$ cat src/rtl/mcu_pkg.sv
// mcu_pkg: state, opcode and ALU-code encodings shared by the
// multicycle control unit and its ALU operand decoder.
package mcu_pkg;

    typedef enum logic [2:0] {
        S_FETCH  = 3'd0,
        S_DECODE = 3'd1,
        S_EXEC   = 3'd2,
        S_MEM    = 3'd3,
        S_WB     = 3'd4,
        S_TRAP   = 3'd5
    } state_t;

    localparam logic [2:0] OP_ADD  = 3'd0;
    localparam logic [2:0] OP_ADDI = 3'd1;
    localparam logic [2:0] OP_SUB  = 3'd2;
    localparam logic [2:0] OP_LW   = 3'd3;
    localparam logic [2:0] OP_SW   = 3'd4;
    localparam logic [2:0] OP_BEQ  = 3'd5;
    localparam logic [2:0] OP_LAST = 3'd5;

    localparam logic [1:0] ALU_ADD = 2'd0;
    localparam logic [1:0] ALU_SUB = 2'd1;

endpackage

$ cat src/rtl/alu_op_decode.sv
// alu_op_decode: latched opcode -> {ALUSrc, ALUControl}, shared by
// the EXEC, MEM and WB phases.
module alu_op_decode
    import mcu_pkg::*;
#(
    parameter int OPCODE_W  = 3,
    parameter int ALUCTRL_W = 2
) (
    input  logic [OPCODE_W-1:0]  i_op,
    output logic                 o_alu_src,
    output logic [ALUCTRL_W-1:0] o_alu_ctrl
);

    logic w_is_imm;
    logic w_is_sub;

    assign w_is_imm = (i_op == OPCODE_W'(OP_ADDI)) ||
                      (i_op == OPCODE_W'(OP_LW))   ||
                      (i_op == OPCODE_W'(OP_SW));
    assign w_is_sub = (i_op == OPCODE_W'(OP_SUB)) ||
                      (i_op == OPCODE_W'(OP_BEQ));

    always_comb begin
        o_alu_src  = 1'b0;
        o_alu_ctrl = ALUCTRL_W'(ALU_ADD);
        unique case (1'b1)
            w_is_imm: o_alu_src  = 1'b1;
            w_is_sub: o_alu_ctrl = ALUCTRL_W'(ALU_SUB);
            default: ;
        endcase
    end

endmodule

$ cat src/rtl/multicycle_control_unit.sv
// multicycle_control_unit: FETCH/DECODE/EXEC/MEM/WB sequencer with retire counter.
// Define ILLEGAL_OP_TRAP_EN to trap illegal opcodes (adds illegal_op output).
module multicycle_control_unit
    import mcu_pkg::*;
#(
    parameter int OPCODE_W  = 3,
    parameter int ALUCTRL_W = 2,
    parameter int CNT_W     = 16
) (
    input  logic                 clk,
    input  logic                 rst_n,
    input  logic [OPCODE_W-1:0]  Opcode,
    input  logic                 mem_ready,
    output logic                 PCWrite,
    output logic                 IRWrite,
    output logic                 MemRead,
    output logic                 MemWrite,
    output logic                 ALUSrc,
    output logic [ALUCTRL_W-1:0] ALUControl,
    output logic                 RegWrite,
    output logic                 Branch,
    output logic                 instr_done,
`ifdef ILLEGAL_OP_TRAP_EN
    output logic                 illegal_op,
`endif
    output logic [2:0]           state_o,
    output logic [CNT_W-1:0]     instr_cnt
);

    state_t                r_state;
    logic [OPCODE_W-1:0]   r_op;
    logic [CNT_W-1:0]      r_cnt;
    logic                  w_alu_src;
    logic [ALUCTRL_W-1:0]  w_alu_ctrl;
    logic                  w_is_lw;
    logic                  w_is_sw;
    logic                  w_is_beq;
    logic                  w_illegal;

    alu_op_decode #(
        .OPCODE_W  (OPCODE_W),
        .ALUCTRL_W (ALUCTRL_W)
    ) u_alu_op_decode (
        .i_op       (r_op),
        .o_alu_src  (w_alu_src),
        .o_alu_ctrl (w_alu_ctrl)
    );

    assign w_is_lw   = (r_op == OPCODE_W'(OP_LW));
    assign w_is_sw   = (r_op == OPCODE_W'(OP_SW));
    assign w_is_beq  = (r_op == OPCODE_W'(OP_BEQ));
    assign w_illegal = (Opcode > OPCODE_W'(OP_LAST));

    always_ff @(posedge clk or negedge rst_n) begin
        if (!rst_n) begin
            r_state <= S_FETCH;
            r_op    <= '0;
            r_cnt   <= '0;
        end else begin
            if (instr_done)
                r_cnt <= r_cnt + CNT_W'(1);
            unique case (r_state)
                S_FETCH:
                    if (mem_ready)
                        r_state <= S_DECODE;
                S_DECODE: begin
                    r_op <= Opcode;
`ifdef ILLEGAL_OP_TRAP_EN
                    r_state <= w_illegal ? S_TRAP : S_EXEC;
`else
                    r_state <= w_illegal ? S_FETCH : S_EXEC;
`endif
                end
                S_EXEC:
                    if (w_is_beq)
                        r_state <= S_FETCH;
                    else if (w_is_lw || w_is_sw)
                        r_state <= S_MEM;
                    else
                        r_state <= S_WB;
                S_MEM:
                    if (mem_ready)
                        r_state <= w_is_lw ? S_WB : S_FETCH;
                S_WB:
                    r_state <= S_FETCH;
`ifdef ILLEGAL_OP_TRAP_EN
                S_TRAP:
                    r_state <= S_TRAP;
`endif
                default:
                    r_state <= S_FETCH;
            endcase
        end
    end

    // Gated by rst_n so an asserted reset silences every enable at once.
    always_comb begin
        PCWrite    = 1'b0;
        IRWrite    = 1'b0;
        MemRead    = 1'b0;
        MemWrite   = 1'b0;
        ALUSrc     = 1'b0;
        ALUControl = '0;
        RegWrite   = 1'b0;
        Branch     = 1'b0;
        instr_done = 1'b0;
        if (rst_n) begin
            unique case (r_state)
                S_FETCH: begin
                    MemRead = 1'b1;
                    IRWrite = mem_ready;
                    PCWrite = mem_ready;
                end
                S_EXEC: begin
                    ALUSrc     = w_alu_src;
                    ALUControl = w_alu_ctrl;
                    Branch     = w_is_beq;
                    instr_done = w_is_beq;
                end
                S_MEM: begin
                    ALUSrc     = w_alu_src;
                    ALUControl = w_alu_ctrl;
                    MemRead    = w_is_lw;
                    MemWrite   = w_is_sw;
                    instr_done = w_is_sw && mem_ready;
                end
                S_WB: begin
                    ALUSrc     = w_alu_src;
                    ALUControl = w_alu_ctrl;
                    RegWrite   = 1'b1;
                    instr_done = 1'b1;
                end
                default: ;
            endcase
        end
    end

`ifdef ILLEGAL_OP_TRAP_EN
    assign illegal_op = rst_n && (r_state == S_TRAP);
`endif

    assign state_o   = r_state;
    assign instr_cnt = r_cnt;

endmodule
$ cat config.mk
export PLATFORM = asap7
export DESIGN_NAME = multicycle_control_unit
export DESIGN_NICKNAME = d
export VERILOG_FILES = /design/src/rtl/mcu_pkg.sv /design/src/rtl/alu_op_decode.sv /design/src/rtl/multicycle_control_unit.sv
export SDC_FILE = /design/constraint.sdc
export NUM_CORES = 1
export LEC_CHECK = 0
export BUFFER_PORTS_ARGS = -buffer_cell BUFx2_ASAP7_75t_R
export CAP_MARGIN = 10
export CORE_MARGIN = 0.75
export CORE_UTILIZATION = 54
export CORNER = TC
export CTS_CLUSTER_DIAMETER = 30
export DETAILED_ROUTE_END_ITERATION = 8
export PLACE_DENSITY_LB_ADDON = 0.3
export SLEW_MARGIN = 10
export SYNTH_ARGS = -nofsm -noshare
export SYNTH_HDL_FRONTEND = slang
export SYNTH_SLANG_ARGS = --single-unit
$ cat constraint.sdc
# times in ps, capacitances in fF
create_clock -name clk -period 335 [get_ports clk]
set_input_delay 0 -clock clk [delete_from_list [all_inputs] [get_ports clk]]
set_output_delay 0 -clock clk [all_outputs]
set_load 5 [all_outputs]
Yosys cells after proc, flatten, opt, wreduce, memory -nomap -nowiden
Index checks and enable logic that the tools add are counted.
{"block": "totals", "regBits": 22, "in_bits": 6, "output_inout_bits": 29, "elab_cells": 49}
{"block": "classes", "n_addsub": 1, "magnitude_cmp": 1, "eq_ne": 11, "mux": 25, "reduce_logical": 8}
{"operator": "adder 16 x 1 -> 16 bit (second input constant)", "n": 1}
{"operator": "2-to-1 mux 3 bit", "n": 5}
{"operator": "2-to-1 mux 1 bit", "n": 14}
{"operator": "== test 3 x 2 -> 1 bit (second input constant)", "n": 4}
{"operator": "case mux 3 bit (4 select lines)", "n": 1}
{"operator": "== test 3 bit (second input constant)", "n": 3}
{"operator": "== test 3 x 1 -> 1 bit (second input constant)", "n": 2}
{"operator": "2-to-1 mux 2 bit", "n": 3}
{"operator": "logical OR 1 bit", "n": 4}
{"operator": "!= test 2 bit (second input constant)", "n": 2}
{"operator": "> comparator 3 bit (second input constant)", "n": 1}
{"operator": "logical NOT 3 bit", "n": 1}
{"operator": "case mux 1 bit (3 select lines)", "n": 1}
{"operator": "OR reduction 3 bit", "n": 1}
{"operator": "case mux 1 bit (2 select lines)", "n": 1}
{"operator": "AND reduction 2 bit", "n": 1}
{"operator": "logical AND 1 bit", "n": 1}

Longest topological paths before layout
{"block": "logic_depth", "depth_word": 6, "mapped_depth": 6}

Hierarchy
From an unflattened synthesis, not the netlist that was laid out.
{"block": "hier_totals", "hier_cells": 148, "hier_area_um2": 20.456}
{"module": "multicycle_control_unit", "instances": 1, "cells_per_inst": 138, "area_each_um2": 19.654, "seq_area_each_um2": 8.340}
{"module": "alu_op_decode", "instances": 1, "cells_per_inst": 10, "area_each_um2": 0.802, "seq_area_each_um2": 0.000}

Worst setup path before layout
OpenSTA, ideal clock, no wires.
{"block": "synth_timing", "kind": "register to register", "from": "register r_state[2], in the netlist state_o[2]", "to": "register r_cnt[3], in the netlist instr_cnt[3]", "setup_ps": 28.6, "t_arrival_ps": 250.0, "setup_slack_ps": 56.4, "stages_incl_launch_ff": 6, "n_path_buf": 1, "cell_sequence": "DFFASRHQNx1 > INVx1 > AND3x1 > BUFx4f > OA211x2 > XNOR2x1"}
{"block": "synth_via", "elab_chain_len": 3, "elab_cells_between_ends": 5, "cone_classes": "3 x eq/ne; 2 x mux"}
{"item": "start: declaration", "line_no": "multicycle_control_unit.sv:30", "rtl": "state_t r_state;"}
{"item": "start signal: assignment", "line_no": "multicycle_control_unit.sv:71", "rtl": "r_state <= w_illegal ? S_FETCH : S_EXEC;"}
{"item": "start signal: assignment", "line_no": "multicycle_control_unit.sv:83", "rtl": "r_state <= w_is_lw ? S_WB : S_FETCH;"}
{"item": "== test 3 bit / == test 3 x 2 -> 1 bit (equally long branches)", "line_no": "multicycle_control_unit.sv:108", "rtl": "unique case (r_state)"}
{"item": "case mux 1 bit (3 select lines) (*)", "line_no": "multicycle_control_unit.sv:108"}
{"item": "2-to-1 mux 1 bit (*)", "line_no": "multicycle_control_unit.sv:107", "rtl": "if (rst_n) begin"}
{"item": "end signal: assignment", "line_no": "multicycle_control_unit.sv:61", "rtl": "r_cnt <= r_cnt + CNT_W'(1);"}
{"item": "end: declaration", "line_no": "multicycle_control_unit.sv:32", "rtl": "logic [CNT_W-1:0] r_cnt;"}
Every way passes the cells marked *; elsewhere a longest branch is shown, timed or not.
A chain may end at the register's enable or synchronous reset.

Worst setup path after layout
{"block": "layout_timing", "from": "register r_state[0], in the netlist state_o[0]", "to": "output instr_done"}
{"block": "layout_via", "elab_chain_len": 3, "elab_cells_between_ends": 5, "cone_classes": "3 x eq/ne; 2 x mux"}
{"item": "== test 3 bit / == test 3 x 2 -> 1 bit (equally long branches)", "line_no": "multicycle_control_unit.sv:108"}
{"item": "case mux 1 bit (3 select lines) (*)", "line_no": "multicycle_control_unit.sv:108"}
{"item": "2-to-1 mux 1 bit (*)", "line_no": "multicycle_control_unit.sv:107"}
{"item": "end: declaration", "line_no": "multicycle_control_unit.sv:22", "rtl": "output logic instr_done,"}
Marked as above.

==> impl_metrics.prom <==
# TYPE chip_impl_metric gauge
chip_impl_metric{name="clk_pin_slew_worst_paths",unit="ps"} 40
chip_impl_metric{name="post_layout_nonfiller_instances",unit=""} 245
chip_impl_metric{name="area.sequential",unit="µm²"} 8.34
chip_impl_metric{name="avgViaCountPerCell",unit=""} 5.71
chip_impl_metric{name="routed_wl",unit="µm"} 342
chip_impl_metric{name="first_global_vias",unit=""} 1347
chip_impl_metric{name="cts-htree-levels",unit=""} 1
chip_impl_metric{name="detailedPlacementHpwl",unit="µm"} 264
chip_impl_info{name="slowest_stage",value="DFFASRHQNx1"} 1
chip_impl_metric{name="route.layer.m2.wl",unit="µm"} 122
chip_impl_metric{name="route.vias.total",unit=""} 1400
chip_impl_metric{name="num_antenna_cells",unit=""} 0
chip_impl_metric{name="multi_input_logic_area",unit="µm²"} 9.20
chip_impl_metric{name="chipWidth",unit="µm"} 7.49
chip_impl_metric{name="post_synth.cell_area_avg",unit="µm²"} 0.145
chip_impl_metric{name="layout.cell_area.non_filler",unit="µm²"} 24.9
chip_impl_info{name="worstHoldPathType",value="primary input to flip-flop"} 1
chip_impl_metric{name="p_per_cell_area",unit="mW/mm²"} 18700
chip_impl_metric{name="place.gp.congestion",unit=""} 0.537
chip_impl_metric{name="grt_first_pass_wirelength",unit="µm"} 597
chip_impl_info{name="regToRegEndpoint",value="instr_cnt[0]"} 1
chip_impl_info{name="startpoint_type",value="flip-flop"} 1
chip_impl_metric{name="number_of_distinct_library_cells_after_synthesis",unit=""} 25
chip_impl_metric{name="grt_start_max_net_pins",unit=""} 19
chip_impl_metric{name="post_dp_cell_area",unit="µm²"} 23.4
chip_impl_metric{name="m4_routed_length",unit="µm"} 28
chip_impl_metric{name="dpl_worst_slack",unit="ps"} 54.3
chip_impl_metric{name="post_synth_inst_count",unit=""} 134
chip_impl_metric{name="timing_worst_slew_pin_value",unit="ps"} 111
chip_impl_info{name="status",value="finished, final reports clean"} 1
chip_impl_metric{name="clkLatencyLatePin",unit="ps"} 49
chip_impl_metric{name="totalNegativeSetupSlack",unit="ps"} 0
chip_impl_metric{name="worst_ep_required_time",unit="ps"} 335
chip_impl_metric{name="floorplan.core_area",unit="µm²"} 33.7
chip_impl_info{name="cts_tree",value="built"} 1
chip_impl_metric{name="antenna_violating_nets_post_route",unit=""} 0
chip_impl_metric{name="layout.core_utilization",unit=""} 0.739
chip_impl_metric{name="n_fill_cell",unit=""} 182
chip_impl_metric{name="timing.critical_path.slowest_cell_delay",unit="ps"} 88
chip_impl_info{name="worst_setup_path_endpoint",value="instr_done"} 1
chip_impl_info{name="critPathKind",value="flip-flop to output port"} 1
chip_impl_metric{name="drt_pre_antenna_iters",unit=""} 2
chip_impl_metric{name="irDropWorstVdd",unit="V"} 0.00533
chip_impl_info{name="cts.root.buffer_cell",value="BUFx2"} 1
chip_impl_metric{name="detailedRoute.firstIterationViolations",unit=""} 27
chip_impl_metric{name="seq_area_frac_synth",unit=""} 0.430
chip_impl_metric{name="clock_sinks",unit=""} 22
chip_impl_info{name="hold_start",value="Opcode[1]"} 1
chip_impl_metric{name="die_span_in_y",unit="µm"} 7.49
chip_impl_metric{name="timing.reg2reg.worst_path_depth",unit=""} 4
chip_impl_metric{name="critical_path.n_buffers_inverters",unit=""} 1
chip_impl_info{name="worstSetupStartpoint",value="state_o[0]"} 1
chip_impl_metric{name="globalRouteOverflowTotal",unit=""} 0
chip_impl_info{name="regToRegStartpoint",value="state_o[0]"} 1
chip_impl_info{name="cpLargestDelayFamily",value="simple AND/OR/NAND/NOR gates"} 1
chip_impl_metric{name="max_slew_margin",unit=""} 0.654
chip_impl_info{name="worst_setup_path_end_kind",value="output port"} 1
chip_impl_metric{name="drc",unit=""} 0
chip_impl_metric{name="cts_resized",unit=""} 0
chip_impl_metric{name="timing.clock.skew",unit="ps"} 4.36
chip_impl_metric{name="r2r_setup_slack",unit="ps"} 52
chip_impl_metric{name="area_delta_synth_final",unit="%"} 28.3
chip_impl_metric{name="ys_ff_latch",unit=""} 22
chip_impl_metric{name="grt.total_usage",unit=""} 0.0806
chip_impl_metric{name="hold_viol",unit=""} 0
chip_impl_metric{name="timing.final.crit_share",unit=""} 0.957
chip_impl_metric{name="initial_core_util",unit=""} 0.576
chip_impl_info{name="path_cells",value="AND2x2 > AND3x1 > OR2x4 > BUFx2"} 1
chip_impl_metric{name="design.die.area",unit="µm²"} 56.2
chip_impl_metric{name="highest_net_fanout_along_the_worst_path",unit=""} 18
chip_impl_metric{name="fmax",unit="GHz"} 3.12
chip_impl_metric{name="layout-drive-gt1-share",unit=""} 0.468
chip_impl_metric{name="wl_m3",unit="µm"} 178
chip_impl_metric{name="yosys_warnings",unit=""} 1
chip_impl_metric{name="cts_made_buffers",unit=""} 3
chip_impl_metric{name="period_needed",unit="ps"} 320
chip_impl_metric{name="timing_max_transition_violations_final",unit=""} 0
chip_impl_metric{name="placement_rows",unit=""} 21
chip_impl_metric{name="num-nets-final",unit=""} 210
chip_impl_metric{name="max_cap_violations",unit=""} 0
chip_impl_metric{name="dp_cells",unit=""} 225
chip_impl_metric{name="mappedNetlistArea",unit="µm²"} 19.4
chip_impl_metric{name="ctsLongestPathBuffers",unit=""} 2
chip_impl_metric{name="power.leakage",unit="nW"} 18.8
chip_impl_metric{name="whs",unit="ps"} 0.183
chip_impl_metric{name="pwr_total",unit="mW"} 0.466
chip_impl_metric{name="path_depth",unit=""} 4
chip_impl_metric{name="route.detailed.wl_per_inst",unit="µm"} 1.40
chip_impl_metric{name="report.final.setup_viol",unit=""} 0
chip_impl_metric{name="num_io_pins",unit=""} 35
chip_impl_metric{name="cp_data_arrival_time",unit="ps"} 321
chip_impl_metric{name="setup_slack",unit="ps"} 14.5
chip_impl_metric{name="port_buffers",unit=""} 33
chip_impl_info{name="rsz0062_at_grt",value="false"} 1
[cell type report]
type	count	area share
inverters	25	0.0463
flip-flops and latches	22	0.335
well taps	42	0.0492
clock buffers	3	0.00878
multi-input cells	79	0.369
repair buffers	50	0.148
clock inverters	1	0.00293
tie cells	23	0.0404
[placed cells by master (no fill, tap or decap)]
cell,instances
AND2x2,5
AND2x4,1
AND3x1,11
AND4x2,1
AND5x1,3
AND5x2,1
AO21x1,7
BUFx2,50
BUFx3,3
DFFASRHQNx1,22
INVx1,21
INVx2,4
INVx3,1
NAND2x1,2
NOR2x1,5
NOR2x2,1
OA211x2,11
OA21x2,11
OR2x4,1
OR3x1,2
OR4x1,1
TIEHIx1,22
TIELOx1,1
XNOR2x1,11
XNOR2x2,5
[routing by layer]
metal | GRT usage | up-vias | part of all wire
M1 | - | 534 | -
M2 | 0.171 | 758 | 0.36
M3 | 0.174 | 85 | 0.52
M4 | 0.0228 | 23 | 0.082
M5 | 0.0241 | 0 | 0.035
M6 | 0 | 0 | 0
M7 | 0 | - | 0
[cell usage after synthesis (all sizes together)]
library cell | count | area share
AND2 | 6 | 0.030
AND3 | 11 | 0.050
AND4 | 1 | 0.0060
AND5 | 4 | 0.033
AO21 | 7 | 0.032
BUF | 6 | 0.032
DFFASRHQN | 22 | 0.43
INV | 25 | 0.059
NAND2 | 2 | 0.0090
NOR2 | 6 | 0.030
OA21 | 11 | 0.058
OA211 | 11 | 0.066
OR2 | 1 | 0.0060
OR3 | 2 | 0.0090
OR4 | 1 | 0.0053
TIEHI | 1 | 0.0023
TIELO | 1 | 0.0023
XNOR2 | 16 | 0.14
[worst min-delay path, cell delays in order]
cell and delay (ps):
BUFx2 13, BUFx2 15, BUFx2 17, NAND2x1 7, AO21x1 19
[what timing repair did]
action	CTS	global route
hold buffers	14	0
setup buffers	0	2
endpoints found under the hold margin	27	0
endpoints found under the setup margin	0	1
[registers in the layout, summed over array words and instances (netlist names)]
signal and cells:
instr_cnt 16, r_op 3, state_o 3
[cells by family after synthesis]
group,share of synthesized area
XOR/XNOR,0.140
flip-flops,0.430
AO/OA/AOI/OAI,0.156
other,0.00451
AND/OR/NAND/NOR,0.178
buffers and inverters,0.0917
[worst min-delay path by stage]
stage / end / slack [ps] / depth (start not counted)
after detailed placement: state_o[2] / 1 / 1
after floorplan: instr_cnt[0] / -21 / 0
final: state_o[1] / 0.2 / 5
after CTS: state_o[1] / 0.2 / 5
after global placement: state_o[2] / 0.6 / 1
after global routing: state_o[1] / 0.5 / 5
[where the power goes]
part	switching [mW]	internal, mW	leakage [nW]
Sequential	0.0460	0.126	4.12
Combinational	0.144	0.114	14.4
Clock	0.0251	0.0106	0.281
Note: power is estimated with default switching activity, not from simulation.
